[src/rtl/vga_pattern_gen_if.sv]
// Pixel stream between the VGA timing block and the pattern generator.
//   next_x, next_y : look-ahead coordinate of the pixel displayed next (timing -> pattern)
//   color_in       : RGB332 colour for that coordinate, one cycle later (pattern -> timing)
// Stream semantics: there is no valid/ready pair. A coordinate is presented on every
// pixel clock and is always accepted, and its colour is returned exactly one cycle later.
interface vga_pattern_gen_if;
  logic [9:0] next_x;
  logic [9:0] next_y;
  logic [7:0] color_in;

  modport master (output next_x, output next_y, input color_in);
  modport slave  (input next_x, input next_y, output color_in);
endinterface

[src/rtl/vga_pattern_gen.sv]
// Test-pattern pixel source for the VGA timing stage.
// Four patterns: colour bars, checkerboard (inverts every 32 frames), bouncing box,
// and a solid colour equal to the frame counter. Mode changes and animation are applied
// once per frame, in the first blanking line, so the visible image never tears.
// Ports:
//   clock_25   : pixel clock, the only clock
//   rst        : asynchronous active-low reset
//   pix        : pixel stream (next_x/next_y in, color_in out, registered)
//   mode_btn   : single-cycle pulse, advances the pending mode
//   mode       : currently displayed mode
//   frame_tick : combinational one-cycle pulse at the frame update point
//   frame_cnt  : frame counter, wraps 255 -> 0
module vga_pattern_gen #(
  parameter int H_ACTIVE  = 640,
  parameter int V_ACTIVE  = 480,
  parameter int BAR_WIDTH = 80,
  parameter int BOX_SIZE  = 32
) (
  input  logic               clock_25,
  input  logic               rst,
  vga_pattern_gen_if.slave   pix,
  input  logic               mode_btn,
  output logic [1:0]         mode,
  output logic               frame_tick,
  output logic [7:0]         frame_cnt
);

  // All coordinate arithmetic is 11 bits wide so box_x + BOX_SIZE cannot wrap.
  localparam logic [10:0] H_ACT = 11'(H_ACTIVE);
  localparam logic [10:0] V_ACT = 11'(V_ACTIVE);
  localparam logic [10:0] BOX   = 11'(BOX_SIZE);
  localparam logic [10:0] XMAX  = 11'(H_ACTIVE - BOX_SIZE);
  localparam logic [10:0] YMAX  = 11'(V_ACTIVE - BOX_SIZE);
  localparam logic [10:0] B1    = 11'(BAR_WIDTH * 1);
  localparam logic [10:0] B2    = 11'(BAR_WIDTH * 2);
  localparam logic [10:0] B3    = 11'(BAR_WIDTH * 3);
  localparam logic [10:0] B4    = 11'(BAR_WIDTH * 4);
  localparam logic [10:0] B5    = 11'(BAR_WIDTH * 5);
  localparam logic [10:0] B6    = 11'(BAR_WIDTH * 6);
  localparam logic [10:0] B7    = 11'(BAR_WIDTH * 7);

  logic [1:0]  mode_pend;
  logic [9:0]  box_x;
  logic [9:0]  box_y;
  logic        dx;
  logic        dy;
  logic [10:0] x;
  logic [10:0] y;
  logic [10:0] bx;
  logic [10:0] by;
  logic        active;
  logic        in_box;
  logic [7:0]  bar_color;
  logic [7:0]  pix_color;

  assign x  = {1'b0, pix.next_x};
  assign y  = {1'b0, pix.next_y};
  assign bx = {1'b0, box_x};
  assign by = {1'b0, box_y};

  // First pixel of the first blanking line: happens once per frame.
  assign frame_tick = (y == V_ACT) && (pix.next_x == 10'd0);
  assign active     = (x < H_ACT) && (y < V_ACT);
  assign in_box     = (x >= bx) && (x < bx + BOX) && (y >= by) && (y < by + BOX);

  // Bar index by comparator chain rather than a divider.
  always_comb begin
    bar_color = 8'h00;
    if      (x < B1) bar_color = 8'hFF;
    else if (x < B2) bar_color = 8'hFC;
    else if (x < B3) bar_color = 8'h1F;
    else if (x < B4) bar_color = 8'h1C;
    else if (x < B5) bar_color = 8'hE3;
    else if (x < B6) bar_color = 8'hE0;
    else if (x < B7) bar_color = 8'h03;
    else             bar_color = 8'h00;
  end

  always_comb begin
    pix_color = 8'h00;
    if (active) begin
      case (mode)
        2'd0:    pix_color = bar_color;
        2'd1:    pix_color = (pix.next_x[5] ^ pix.next_y[5] ^ frame_cnt[5]) ? 8'hFF : 8'h00;
        2'd2:    pix_color = in_box ? 8'hE0 : 8'h03;
        default: pix_color = frame_cnt;
      endcase
    end
  end

  always_ff @(posedge clock_25 or negedge rst) begin
    if (!rst) begin
      pix.color_in <= 8'h00;
    end else begin
      pix.color_in <= pix_color;
    end
  end

  // Button presses accumulate in mode_pend; the tick copies the pre-increment
  // value, so a press on the tick cycle is applied at the following tick.
  always_ff @(posedge clock_25 or negedge rst) begin
    if (!rst) begin
      mode_pend <= 2'd0;
      mode      <= 2'd0;
      frame_cnt <= 8'd0;
    end else begin
      mode_pend <= mode_pend + 2'(mode_btn);
      if (frame_tick) begin
        mode      <= mode_pend;
        frame_cnt <= frame_cnt + 8'd1;
      end
    end
  end

  // Box bounces: at a limit the direction flips and the box steps back inward
  // in the same tick, so it never dwells on an edge for two frames.
  always_ff @(posedge clock_25 or negedge rst) begin
    if (!rst) begin
      box_x <= 10'd0;
      box_y <= 10'd0;
      dx    <= 1'b1;
      dy    <= 1'b1;
    end else if (frame_tick) begin
      if (dx && (bx == XMAX)) begin
        dx    <= 1'b0;
        box_x <= 10'(XMAX - 11'd1);
      end else if (!dx && (box_x == 10'd0)) begin
        dx    <= 1'b1;
        box_x <= 10'd1;
      end else begin
        box_x <= dx ? box_x + 10'd1 : box_x - 10'd1;
      end

      if (dy && (by == YMAX)) begin
        dy    <= 1'b0;
        box_y <= 10'(YMAX - 11'd1);
      end else if (!dy && (box_y == 10'd0)) begin
        dy    <= 1'b1;
        box_y <= 10'd1;
      end else begin
        box_y <= dy ? box_y + 10'd1 : box_y - 10'd1;
      end
    end
  end

endmodule

[src/flat_wrapper.sv]
// flat-port wrapper written by rule: the top's interface ports become plain ports
module vga_pattern_gen_flat 
#(
  parameter int H_ACTIVE  = 640,
  parameter int V_ACTIVE  = 480,
  parameter int BAR_WIDTH = 80,
  parameter int BOX_SIZE  = 32
)
  (clock_25, rst, mode_btn, mode, frame_tick, frame_cnt, pix_next_x, pix_next_y, pix_color_in);
  vga_pattern_gen_if pix_i ();
  input  logic clock_25;
  input  logic rst;
  input  logic mode_btn;
  output logic [1:0] mode;
  output logic frame_tick;
  output logic [7:0] frame_cnt;
  input wire logic [$bits(pix_i.next_x)-1:0] pix_next_x;
  input wire logic [$bits(pix_i.next_y)-1:0] pix_next_y;
  output wire logic [$bits(pix_i.color_in)-1:0] pix_color_in;
  assign pix_i.next_x = pix_next_x;
  assign pix_i.next_y = pix_next_y;
  assign pix_color_in = pix_i.color_in;
  vga_pattern_gen #(.H_ACTIVE(H_ACTIVE), .V_ACTIVE(V_ACTIVE), .BAR_WIDTH(BAR_WIDTH), .BOX_SIZE(BOX_SIZE)) u_core (.clock_25(clock_25), .rst(rst), .pix(pix_i), .mode_btn(mode_btn), .mode(mode), .frame_tick(frame_tick), .frame_cnt(frame_cnt));
endmodule
[config.mk]
export PLATFORM = ihp-sg13g2
export DESIGN_NAME = vga_pattern_gen_flat
export DESIGN_NICKNAME = d
export VERILOG_FILES = /design/src/rtl/vga_pattern_gen_if.sv /design/src/rtl/vga_pattern_gen.sv /design/src/flat_wrapper.sv
export SDC_FILE = /design/constraint.sdc
export NUM_CORES = 1
export LEC_CHECK = 0
export ABC_AREA = 1
export BUFFER_PORTS_ARGS = -buffer_cell sg13g2_buf_2
export CAP_MARGIN = 0
export CELL_PAD_IN_SITES_DETAIL_PLACEMENT = 0
export CELL_PAD_IN_SITES_GLOBAL_PLACEMENT = 1
export CORE_ASPECT_RATIO = 1.2
export CORE_MARGIN = 20
export CORE_UTILIZATION = 41
export DETAILED_ROUTE_END_ITERATION = 7
export PLACE_DENSITY = 0.9
export RECOVER_POWER = 100
export SLEW_MARGIN = 20
export SYNTH_ARGS = -nofsm -noshare
export SYNTH_HDL_FRONTEND = slang
export SYNTH_SLANG_ARGS = --single-unit
[constraint.sdc]
create_clock -name clock_25 -period 1.1 [get_ports clock_25]
set_input_delay 0 -clock clock_25 [delete_from_list [all_inputs] [get_ports clock_25]]
set_output_delay 0 -clock clock_25 [all_outputs]
set_load 0.005 [all_outputs]
* Word level (Yosys, flattened, before mapping)
Index checks and enable logic that the tools add are counted.
Widths: inputs -> output; s select.
** Storage, ports and cells
- Word-level logic and storage cells :: 76
- Output and inout bits :: 19
- Bits in registers :: 42
** Cells by class
- Bitwise logic cells :: 2
- Mux-type cells :: 21
- Eq/ne operators :: 5
- Magnitude comparators :: 13
- Reduce and logical (&&, ||, !) cells :: 19
- $add $sub $neg :: 8
** Operator list (number)
- $mux 8 :: 9
- $mux 10 :: 6
- $lt 10x9->1 const B :: 4
- $logic_not 10->1 :: 3
- $pmux 8 s3 :: 1
- $add 10x6->11 const B :: 2
- $lt 10x11->1 :: 2
- $add 10x1->10 const B :: 2
- $eq 10x9->1 const B :: 2
- $ge 10x10->1 :: 2
- $lt 10x10->1 const B :: 2
- $lt 10x8->1 const B :: 2
- $sub 10x1->10 const B :: 2
- $eq 10x10->1 const B :: 1
- $lt 10x7->1 const B :: 1
- $logic_and 1x1->1 :: 9
- $add 8x1->8 const B :: 1
- $mux 1 :: 4
- $reduce_and 2->1 :: 2
- $reduce_bool 2->1 :: 2
- $add 2x1->2 :: 1
- $eq 2x1->1 const B :: 1
- $eq 2x2->1 const B :: 1
- $logic_not 1->1 :: 2
- 3 further kinds :: 4

* Depth between registers and ports, before layout
Gate-level depths: netlist of the first run.
- Depth in word-level cells :: 10
- Depth in mapped cells :: 17
- Gate-level depth less buffers :: 17

* Worst setup path before layout of the first run
Ideal clock, no wire load.
- Path type :: reg2reg
- From :: register u_core.dy
- To :: register u_core.box_y[9]
- Period minus slack after synthesis :: 1.170 ns
- Arrival :: 1.047 ns
- Stages on the path, launching flop included :: 10
- Slack :: -0.070 ns
- Cells stage by stage :: dfrbpq_1 buf_4 buf_4 xor2_1 and3_1 nand2_1 a21oi_1 o21ai_1 xnor2_1 a21oi_1
** Between the ends
- Longest elaborated chain between the ends :: 4
- Elaborated cells on any way between the ends :: 6
- Classes of those cells :: mux (3); reduce/logical (3)
** Ends and longest elaborated chain
- start, declared :: RTL line vga_pattern_gen.sv:46 : logic dy;
- start signal, assigned :: RTL line vga_pattern_gen.sv:122 : dy <= 1'b1;
- start signal, assigned :: RTL line vga_pattern_gen.sv:135 : dy <= 1'b0;
- start signal, assigned :: RTL line vga_pattern_gen.sv:138 : dy <= 1'b1;
- $logic_not 1->1 :: RTL line vga_pattern_gen.sv:137 : end else if (!dy && (box_y == 10'd0)) begin
- $logic_and 1x1->1 :: RTL line vga_pattern_gen.sv:137
- $mux 10 :: RTL line vga_pattern_gen.sv:137
- $mux 10 (*) :: RTL line vga_pattern_gen.sv:134 : if (dy && (by == YMAX)) begin
- end signal, assigned :: RTL line vga_pattern_gen.sv:136 : box_y <= 10'(YMAX - 11'd1);
- end signal, assigned :: RTL line vga_pattern_gen.sv:141 : box_y <= dy ? box_y + 10'd1 : box_y - 10'd1;
- end, declared :: RTL line vga_pattern_gen.sv:44 : logic [9:0] box_y;
Mark *: on every way between the ends. The rest lies on a longest branch, timed or not.
A chain may end at the register's enable or synchronous reset.

* Final worst setup path of the first run
- From :: register u_core.box_y[4]
- To :: register, netlist name u_core.pix.color_in[6]
** Between the ends
- Longest elaborated chain between the ends :: 6
- Elaborated cells on any way between the ends :: 8
- Classes of those cells :: add/sub (1); order compare (2); mux (3); reduce/logical (2)
** Ends and longest elaborated chain
- $add 10x6->11 / $ge 10x10->1 (equally long branches) :: RTL line vga_pattern_gen.sv:64 : assign in_box = (x >= bx) && (x < bx + BOX) && (y >= by) && (y < by + BOX);
- $lt 10x11->1 / $logic_and 1x1->1 (equally long branches) :: RTL line vga_pattern_gen.sv:64
- $logic_and 1x1->1 (*) :: RTL line vga_pattern_gen.sv:64
- $mux 8 (*) :: RTL line vga_pattern_gen.sv:85 : 2'd2: pix_color = in_box ? 8'hE0 : 8'h03;
- $pmux 8 s3 (*) :: RTL line vga_pattern_gen.sv:82 : case (mode)
- $mux 8 (*) :: RTL line vga_pattern_gen.sv:81 : if (active) begin
- via u_core.pix_color[6] :: RTL line vga_pattern_gen.sv:54 : logic [7:0] pix_color;
The timed path passes the listed nets; every way through them passes the cells marked *.

==> run metrics, run 1 <==
status=complete, but fails checks; failing checks=setup timing; largest net degree at the start of global routing=9; Core Util, Final=58.0%; setup_tns=-2.41 ns; placed cell areas=7510 um2; Worst R2R Path Depth=14; Final Hold Fails=0; GRT Util Overall=7.85%; yosys synthesis warning count=1; Max Freq=790 MHz; row count=34; num tapcells=0; Max H-tree Level=3; worst-path fanout max=3; Synth cell types=31; drt wl/cell=21.0 um; Die Wd=151 um; clock buffer count from CTS=9; Area contributors post-synth=dfrbpq_1, nand2_1, nor2_1, o21ai_1, xnor2_1; Main synth FF type=dfrbpq_1; RePlAce Congestion=0.513; post-route cell area=8230 um2; worst skew pair latency=0.24 ns; WS Path Type=register to register; Core Box Area=14200 um2; Die Area=26100 um2; Crit path required time=1.21 ns; Max Cap Viol=0; Inst Count DP=674; TritonRoute pass-1 iters=4; Starting Density=42.6%; I/O Pins=42; max-slew violation count=0; routed wire length=15200 um; Max clock buf depth=2; mapped cell area=6050 um2; Slew @ Worst Pin=0.218 ns; PD cells=367 nW/um2; via count=3978; leakage=410 nW; global-route wire length before repair=23500 um; VDD IR-drop max=5.51 mV; Worst R2R End=u_core.pix.color_in[6]$_DFF_PN0_; Clock Sinks=42; crit path time final=1.27 ns; worst min path class=input pin to async pin; vias in the first global route=3916; Die Y=173 um; Critical Path Sink=u_core.pix.color_in[6]$_DFF_PN0_; Seq cells post-synth=42; total gr overflow=0; Post-Synthesis Cells=494; clock root buffer=buf_4; smallest hold slack=0.0967 ns; Seq/Total Area, Yosys=34.0%; syn_nets=517; Final ANT Viol Nets=0; area delta synth->final=36.1%; r2r setup slk=-0.17 ns; worst endpoint data arrival time=1.38 ns; Setup-failing EPs final=26; max-fanout violation count=0; crit start category=register; Reg clk slew, reported paths=0.04 ns; Tcrit/Tclk final=115%; share of the synthesized area in the top cell type=34.0%; nets@finish=741; DRT iter0 DRCs=306; Finished Layout Cells=722; mean number of vias per cell=5.51; Post-Route Skew=0.00896 ns; RSZ-0062 raised after global routing=true; CP endpoint kind=register; Synth area leader=dfrbpq_1; fraction of layout cells with a size suffix above 1=21.7%; Residual DRC=0; worst r2r src=u_core.box_y[4]$_DFFE_PN0P_; initial antenna violation count=0; IO Port Bufs=41; Synth Area per Inst=12.2 um2; ANT cells=0; fillers=840; worst setup path start=u_core.box_y[4]$_DFFE_PN0P_; PnR worst setup slack=-0.166 ns; CTS tree=done; Slew HR=91.3%; dpl hpwl=11700 um
[per-layer routing]
layer | wire, um | up-vias | global-route usage (%) | part of all wire, %
Metal1 | - | 2067 | - | -
Metal3 | 6080 | 176 | 11.5 | 40
Metal5 | 46 | - | 0 | 0.30
Metal4 | 1300 | 2 | 0.373 | 8.5
Metal2 | 7760 | 1733 | 20.3 | 51
[critical path, cell delays in order (launching register included)]
cell and delay, ns:
dfrbpq_1 0.19, inv_1 0.05, nor2_1 0.16, nor3_2 0.09, nand2_2 0.05, nand2_1 0.05
nand2_1 0.05, nand2_2 0.06, nand2_2 0.03, nand2b_1 0.07, nor2_2 0.06, nand3_1 0.10
nand2_2 0.08, nor2_2 0.05, nor2_2 0.04
[sequential cells by signal (all words and copies together) (netlist names)]
register / count
u_core.mode_pend: 2
u_core.frame_cnt: 8
u_core.dy: 1
u_core.box_y: 10
u_core.pix.color_in: 8
u_core.box_x: 10
u_core.mode: 2
u_core.dx: 1
[worst min-delay path by stage]
stage | startpoint | end | slack (ns) | cells after the start
6_report | rst | u_core.frame_cnt[4]$_DFFE_PN0P_ | 0.1 | 1
5_1_grt | rst | u_core.frame_cnt[4]$_DFFE_PN0P_ | 0.12 | 1
4_1_cts | rst | u_core.frame_cnt[5]$_DFFE_PN0P_ | 0.02 | 1
3_5_place_dp | mode_btn | u_core.mode_pend[0]$_DFF_PN0_ | 0.16 | 2
3_3_place_gp | mode_btn | u_core.mode_pend[0]$_DFF_PN0_ | 0.16 | 2
2_1_floorplan | mode_btn | u_core.mode_pend[0]$_DFF_PN0_ | 0.08 | 1
[synth_stat cells, types with 6 or more instances]
library cell	count
dfrbpq_1	42
nor4_1	6
nor3_1	12
buf_1	6
nor2b_1	10
xor2_1	19
nor2_1	62
nand4_1	8
nand3_1	19
o21ai_1	44
nand2b_1	6
buf_2	12
a22oi_1	11
a21oi_1	28
inv_1	68
nand2_1	79
xnor2_1	26
[where the power goes]
part / total, W / switching (W) / internal, W
combinational: 0.000223 / 0.000127 / 0.0000957
clock: 0.000696 / 0.000378 / 0.000317
sequential: 0.00210 / 0.0000183 / 0.00208
[logic make-up (layout without fill, tap and decap cells)]
kind of cell    count (synthesis)  after routing  synth area share (%)
simple gates                  222            222                  30.5
buf+inv                        96            324                  10.6
compound gates                 89             89                  14.1
xor+xnor                       45             45                  10.8
flops                          42             42                  34.0
[through the flow]
step / setup WS [ns] / power, W
6_report: -0.166 / 0.00302
5_1_grt: -0.272 / 0.00314
4_1_cts: -0.140 / 0.00304
3_5_place_dp: -0.298 / 0.00234
3_3_place_gp: -0.253 / 0.00233
2_1_floorplan: -0.0209 / 0.00221
[cell usage in the layout (no fill, tap or decap), types with 8 or more instances in the layout]
cell type	Yosys	routed
nor2_2	3	23
xor2_1	19	19
dfrbpq_1	42	29
nand3_1	19	19
dfrbpq_2	0	13
a22oi_1	11	11
inv_2	4	12
inv_1	68	63
nand4_1	8	8
nand2_2	4	29
nand2_1	79	54
buf_1	6	191
nor2_1	62	42
buf_2	12	33
a21oi_1	28	22
o21ai_1	44	44
buf_4	3	14
xnor2_1	26	26
nor3_2	1	8
[area by class of cell]
| class | count | area (um2) | area share (%) |
|---|---|---|---|
| multi-input cells | 356 | 3650 | 44.3 |
| flip-flops and latches | 42 | 2080 | 25.3 |
| repair buffers | 235 | 1890 | 23.0 |
| inverters | 74 | 452 | 5.49 |
| clock buffers | 9 | 131 | 1.59 |
| clock inverters | 6 | 32.7 | 0.397 |
[repair_timing]
action | CTS | global route
setup endpoints to repair | 29 | 27
setup buffers | 24 | 28
hold buffers | 1 | 0
pin swaps | 17 | 26
gates resized for setup | 60 | 33
endpoints found under the hold margin | 2 | 0
(Power assumes the default switching activity.)
==> run 2, diff against run 1 <==
--- a/config.mk
+++ b/config.mk
@@ -12,9 +12,9 @@
 export CELL_PAD_IN_SITES_GLOBAL_PLACEMENT = 1
 export CORE_ASPECT_RATIO = 1.2
 export CORE_MARGIN = 20
-export CORE_UTILIZATION = 41
+export CORE_UTILIZATION = 45
 export DETAILED_ROUTE_END_ITERATION = 7
-export PLACE_DENSITY = 0.9
+export PLACE_DENSITY = 0.94
 export RECOVER_POWER = 100
 export SLEW_MARGIN = 20
 export SYNTH_ARGS = -nofsm -noshare
==> constraint.sdc (replaced) <==
create_clock -name clock_25 -period 1.3 [get_ports clock_25]
set_input_delay 0 -clock clock_25 [delete_from_list [all_inputs] [get_ports clock_25]]
set_output_delay 0 -clock clock_25 [all_outputs]
set_load 0.005 [all_outputs]
==> run 2 against run 1 <==
Compared with the run above:
- the flow still finishes with violations (setup timing)
- clock power decreased by 17%
- routed wire length decreased by 11%
- sequential share of layout area increased by 4.0 points
- final cell count decreased by 16%
- sequential power decreased by 15%
- combinational power decreased by 27%
- via count decreased by 11%
- global-route usage decreased by 0.52 points
- first-iteration DRC count decreased by 33%
- critical path type unchanged
- highest routed layer is now Metal4
==> run metrics, run 2 (same netlist as run 1, synthesis figures left out) <==
initial antenna violation count=0 (unchanged); max-slew violation count=0 (unchanged); vias in the first global route=3439 (was 3916); Max clock buf depth=2 (unchanged); I/O Pins=42 (unchanged); Die Wd=146 um (was 151 um); Inst Count DP=573 (was 674); max-fanout violation count=0 (unchanged); dpl hpwl=10800 um (was 11700 um); Post-Route Skew=0.00833 ns (was 0.00896 ns); Clock Sinks=42 (unchanged); IO Port Bufs=41 (unchanged); delay-heaviest family, CP=simple AND/OR/NAND/NOR gates (unchanged); ANT cells=0 (unchanged); mean number of vias per cell=5.88 (was 5.51); Max H-tree Level=3 (unchanged); crit-path cells=nand2_2 -> buf_1 -> xnor2_1 -> inv_1 -> a22oi_1 -> nand2_2 -> buf_1 -> a21oi_2 -> nand2_2 -> nor2_2 -> nor2b_2 -> nor3_1 -> nor2b_1 (was inv_1 -> nor2_1 -> nor3_2 -> nand2_2 -> nand2_1 -> nand2_1 -> nand2_2 -> nand2_2 -> nand2b_1 -> nor2_2 -> nand3_1 -> nand2_2 -> nor2_2 -> nor2_2); failing checks=setup timing (unchanged); leakage=376 nW (was 410 nW); Slew @ Worst Pin=0.242 ns (was 0.218 ns); Largest stage delay, worst path=0.22 ns (was 0.19 ns); PD cells=354 nW/um2 (was 367 nW/um2); Max Cap Viol=0 (unchanged); status=complete, but fails checks (unchanged); worst endpoint data arrival time=1.42 ns (was 1.38 ns); GRT Util Overall=7.32% (was 7.85%); WS Path Type=register to register (unchanged); Reg clk slew, reported paths=0.05 ns (was 0.04 ns); fillers=799 (was 840); VDD IR-drop max=22.8 mV (was 5.51 mV); Tcrit/Tclk final=100% (was 115%); slowest library cell on the worst path=dfrbpq_2 (was dfrbpq_1); clock root buffer=buf_4 (unchanged); Core Box Area=12800 um2 (was 14200 um2); CTS tree=done (unchanged); worst min path class=input pin to register (was input pin to async pin); Critical path buffers and inverters=3 (was 1); Metal4 wire len=711 um (was 1300 um); setup_tns=-0.00487 ns (was -2.41 ns); routed wire length=13500 um (was 15200 um); wl on Metal2=7530 um (was 7760 um); crit path time final=1.30 ns (was 1.27 ns); largest net degree at the start of global routing=9 (unchanged); Starting Density=47.4% (was 42.6%); most common cell after layout, fill and taps aside=buf_1 (unchanged); worst skew pair latency=0.23 ns (was 0.24 ns); Final ANT Viol Nets=0 (unchanged); PnR worst setup slack=-0.00487 ns (was -0.166 ns); Max Freq=766 MHz (was 790 MHz); via count=3547 (was 3978); nets@finish=622 (was 741); Die Y=167 um (was 173 um); row count=32 (was 34); total gr overflow=0 (unchanged); crit start category=register (unchanged); Setup-failing EPs final=1 (was 26); worst-path fanout max=5 (was 3); num tapcells=0 (unchanged); drt wl/cell=22.3 um (was 21.0 um); DRT iter0 DRCs=205 (was 306); dpl ws=-0.116 ns (was -0.298 ns); RSZ-0062 raised after global routing=true (unchanged); Residual DRC=0 (unchanged); Finished Layout Cells=603 (was 722); fraction of layout cells with a size suffix above 1=17.1% (was 21.7%); Final Hold Fails=0 (unchanged); clock buffer count from CTS=9 (unchanged); Slew HR=90.3% (was 91.3%); TritonRoute pass-1 iters=4 (unchanged); most frequent cells in the layout=buf_1, inv_1, nand2_1 (unchanged); CP endpoint kind=register (unchanged); Regs by FF count=u_core.box_x x10, u_core.box_y x10 (unchanged); global-route wire length before repair=20800 um (was 23500 um); Crit path required time=1.42 ns (was 1.21 ns); area delta synth->final=17.5% (was 36.1%); WL Metal3=5220 um (was 6080 um); Die Area=24400 um2 (was 26100 um2); RePlAce Congestion=0.486 (was 0.513); critical path's most frequent cell=nand2_2 (unchanged)
-- run 2: cell type report --
type	count	area (um2)	share of cell area, %
Sequential cell	42	2080	29.3
Inverter	74	428	6.03
Clock inverter	6	32.7	0.460
Clock buffer	9	131	1.84
Multi-Input combinational cell	356	3490	49.1
Timing Repair Buffer	116	940	13.2
-- run 2: path summary, 6_finish.rpt --
path                                                     from                               end  slack [ns]  cells after the start
worst max register to register    u_core.box_y[5]$_DFFE_PN0P_  u_core.pix.color_in[0]$_DFF_PN0_      -0.005                     13
worst min-delay path                            pix_next_y[9]  u_core.pix.color_in[1]$_DFF_PN0_        0.04                      3
worst max-delay path              u_core.box_y[5]$_DFFE_PN0P_  u_core.pix.color_in[0]$_DFF_PN0_      -0.005                     13
worst min register to register  u_core.mode_pend[1]$_DFF_PN0_     u_core.mode_pend[1]$_DFF_PN0_        0.28                      1
min in group asynchronous                                 rst       u_core.box_y[2]$_DFFE_PN0P_        0.14                      1
max in group asynchronous                                 rst  u_core.pix.color_in[0]$_DFF_PN0_        0.64                      3
-- run 2: worst reg2reg max path, delay by kind of cell, from the launching register on --
family | cells | stage delay, ns
and+or+nand+nor | 7 | 0.45
AOI/OAI and AO/OA | 2 | 0.19
xor gates and xnor gates | 1 | 0.10
DFF | 1 | 0.22
buffers and inverters | 3 | 0.23
-- run 2: what timing repair did --
action                                 CTS  global route
endpoints found under the hold margin    2             0
setup endpoints to repair                7            20
pin swaps                                0            19
hold buffers                             1             0
setup buffers                            0            14
resized for setup                        7            50
-- run 2: layer usage --
layer   up-vias  global-route usage, %  share of wire [%]
Metal5        -                      0                  0
Metal4        0                  0.169                5.3
Metal3      145                   10.2                 39
Metal2     1571                   20.2                 56
Metal1     1831                      -                  -
-- run 2: power breakdown --
part | internal (W) | switching (W)
registers | 0.00176 | 0.0000153
clock network | 0.000268 | 0.000311
logic | 0.0000656 | 0.0000967
-- run 2: through the flow --
stage / total power (W) / cell area [um2] / hold WS, ns / util (%)
floorplan: 0.00187 / 6050 / 0.0786 / -
global placement: 0.00195 / 6680 / 0.153 / 52.3
detailed placement: 0.00195 / 6680 / 0.165 / 52.3
CTS: 0.00253 / 6880 / 0.0199 / 53.8
global route: 0.00261 / 7110 / 0.0251 / 55.6
finish: 0.00252 / 7110 / 0.0418 / 55.6
==> run 3, diff against run 2 <==
==> constraint.sdc (replaced) <==
create_clock -name clock_25 -period 1.45 [get_ports clock_25]
set_input_delay 0 -clock clock_25 [delete_from_list [all_inputs] [get_ports clock_25]]
set_output_delay 0 -clock clock_25 [all_outputs]
set_load 0.005 [all_outputs]
==> run 3 against run 2 <==
Compared with the run above:
- the flow now finishes without violations
- largest cell class unchanged
- clock skew down 0.0023 ns
- highest routed layer unchanged
- clock-buffer cell count unchanged
- worst setup slack better by 0.097 ns
- utilization down 4.3 points
==> run metrics, run 3 (same netlist as run 1, synthesis figures left out) <==
Setup-failing EPs final=0 (was 1); Worst R2R Path Depth=9 (was 13); Die Area=24400 um2 (unchanged); Post-Route Skew=0.00602 ns (was 0.00833 ns); Post-CTS Setup Bufs=0 (unchanged); I/O Pins=42 (unchanged); WS Path Type=register to register (unchanged); Residual DRC=0 (unchanged); drt wl/cell=22.1 um (was 22.3 um); Largest stage delay, worst path=0.26 ns (was 0.22 ns); Core Box Area=12800 um2 (unchanged); Tot Pwr=0.00225 W (was 0.00252 W); status=complete, no violations (was complete, but fails checks); DRT iter0 DRCs=137 (was 205); clock buffer count from CTS=9 (unchanged); Max H-tree Level=3 (unchanged); fraction of layout cells with a size suffix above 1=9.91% (was 17.1%); Regs by FF count=u_core.box_x x10, u_core.box_y x10 (unchanged); Final ANT Viol Nets=0 (unchanged); Max Freq=737 MHz (was 766 MHz); busiest metal layer after global routing=Metal2 (unchanged); crit path time final=1.36 ns (was 1.30 ns); leakage=405 nW (was 376 nW); slowest library cell on the worst path=dfrbpq_1 (was dfrbpq_2); worst skew pair latency=0.23 ns (about the same); Worst R2R End=u_core.box_x[7]$_DFFE_PN0P_ (was u_core.pix.color_in[0]$_DFF_PN0_); Critical Path Sink=u_core.box_x[7]$_DFFE_PN0P_ (was u_core.pix.color_in[0]$_DFF_PN0_); CTS tree=done (unchanged); Slew @ Worst Pin=0.237 ns (was 0.242 ns); critical path's most frequent cell=inv_1 (was nand2_2); r2r setup slk=0.09 ns (was -0.005 ns); vias in the first global route=3296 (was 3439); via count=3281 (was 3547); Starting Density=47.4% (unchanged); worst r2r src=u_core.dx$_DFFE_PN1P_ (was u_core.box_y[5]$_DFFE_PN0P_); ANT cells=0 (unchanged); Die Wd=146 um (unchanged); largest net degree at the start of global routing=9 (unchanged); Clock Sinks=42 (unchanged); Levels on crit path=9 (was 13); area delta synth->final=8.31% (was 17.5%); Metal4 GRT Util=0.281% (was 0.169%); PD cells=344 nW/um2 (was 354 nW/um2); most common cell after layout, fill and taps aside=nand2_1 (was buf_1); Die Y=167 um (unchanged); total gr overflow=0 (unchanged); global-route wire length before repair=19700 um (was 20800 um); Max Cap Viol=0 (unchanged); GRT Util Overall=6.92% (was 7.32%); initial antenna violation count=0 (unchanged); Reg clk slew, reported paths=0.05 ns (about the same); Metal2 Use GR=18.3% (was 20.2%); num tapcells=0 (unchanged); Critical path buffers and inverters=4 (was 3); Tcrit/Tclk final=93.6% (was 100%); row count=32 (unchanged); crit start category=register (unchanged); CP endpoint kind=register (unchanged); dpl ws=0.0328 ns (was -0.116 ns); clock root buffer=buf_4 (unchanged); RSZ-0062 raised after global routing=false (was true); PnR worst setup slack=0.0923 ns (was -0.00487 ns); max-fanout violation count=0 (unchanged); worst setup path start=u_core.dx$_DFFE_PN1P_ (was u_core.box_y[5]$_DFFE_PN0P_); crit-path cells=buf_2 -> inv_1 -> nor2_1 -> inv_1 -> nor4_2 -> nor2_1 -> inv_1 -> nor3_1 -> a21o_1 (was nand2_2 -> buf_1 -> xnor2_1 -> inv_1 -> a22oi_1 -> nand2_2 -> buf_1 -> a21oi_2 -> nand2_2 -> nor2_2 -> nor2b_2 -> nor3_1 -> nor2b_1); routed wire length=12300 um (was 13500 um); delay-heaviest family, CP=buffers and inverters (was simple AND/OR/NAND/NOR gates); VDD IR-drop max=9.89 mV (was 22.8 mV); TritonRoute pass-1 iters=4 (unchanged); Slew HR=90.6% (was 90.3%); Final Hold Fails=0 (unchanged); Max clock buf depth=2 (unchanged); IO Port Bufs=41 (unchanged); mean number of vias per cell=5.91 (was 5.88); worst min path class=input pin to register (unchanged); GRT Metal3 Usage=10.1% (was 10.2%); RePlAce Congestion=0.479 (was 0.486); dpl hpwl=10100 um (was 10800 um); worst endpoint data arrival time=1.48 ns (was 1.42 ns); nets@finish=574 (was 622); max-slew violation count=0 (unchanged); fillers=812 (was 799); Crit path required time=1.57 ns (was 1.42 ns); most frequent cells in the layout=nand2_1, inv_1, nor2_1 (was buf_1, inv_1, nand2_1); setup_tns=0 ns (was -0.00487 ns); worst-path fanout max=7 (was 5); Core Util, Final=51.3% (was 55.6%)
[run 3: changes by cell type in the layout (fill, tap and decap cells not counted), moves of 4 or more]
cell	change
buf_1	-42
buf_2	-4
dfrbpq_1	+5
dfrbpq_2	-5
inv_1	+5
inv_2	-4
nand2_1	+11
nand2_2	-11
nor2_1	+10
nor2_2	-10
nor3_1	+4
nor3_2	-4
[run 3: where the power goes]
| group | total [W] | switching (W) | internal, W |
|---|---|---|---|
| sequential | 0.00159 | 0.0000136 | 0.00158 |
| clock | 0.000526 | 0.000285 | 0.000241 |
| combinational | 0.000136 | 0.0000814 | 0.0000547 |
| total | 0.00225 | 0.000380 | 0.00187 |
[run 3: worst min-delay path by stage]
stage                     slack, ns  depth (start not counted)          start                                to
after floorplan                0.08                          1       mode_btn     u_core.mode_pend[0]$_DFF_PN0_
final                          0.05                          3  pix_next_y[9]  u_core.pix.color_in[0]$_DFF_PN0_
after CTS                      0.02                          1            rst             u_core.dx$_DFFE_PN1P_
after global placement         0.15                          2       mode_btn     u_core.mode_pend[0]$_DFF_PN0_
after detailed placement       0.16                          2       mode_btn     u_core.mode_pend[0]$_DFF_PN0_
after global routing           0.04                          3  pix_next_y[9]  u_core.pix.color_in[1]$_DFF_PN0_
[run 3: per-layer routing]
| metal | part of all wire (%) | vias to the layer above | routed length, um |
|---|---|---|---|
| Metal1 | - | 1739 | - |
| Metal2 | 55 | 1475 | 6770 |
| Metal4 | 3.6 | 0 | 438 |
| Metal5 | 0 | - | 0 |
| Metal3 | 41 | 67 | 5060 |
[run 3: worst register-to-register path: stages (launching register included)]
cell,delay [ns]
dfrbpq_1,0.26
buf_2,0.17
inv_1,0.09
nor2_1,0.09
inv_1,0.06
nor4_2,0.17
nor2_1,0.08
inv_1,0.13
nor3_1,0.08
a21o_1,0.11
[run 3: stage by stage]
| step | instance area (um2) | hold slack (ns) | instances |
|---|---|---|---|
| after floorplan | 6050 | 0.0786 | 494 |
| after global placement | 6400 | 0.153 | 539 |
| after detailed placement | 6400 | 0.157 | 539 |
| after CTS | 6580 | 0.0185 | 555 |
| after global routing | 6550 | 0.0433 | 555 |
| final | 6550 | 0.0484 | 555 |
[run 3: final cells by class]
type                       instances  area [um2]  area share (%)
clock buffer                       9         131            1.99
clock inverter                     6        32.7           0.498
inverter                          74         415            6.34
multi-input combinational        356        3350            51.1
sequential                        42        2070            31.7
timing repair buffer              68         552            8.42
[run 3: repair_timing]
| action | in CTS | in global routing |
|---|---|---|
| endpoints found under the setup margin | 0 | 14 |
| resized for setup | 0 | 14 |
| hold buffers | 1 | 0 |
| endpoints found under the hold margin | 2 | 0 |
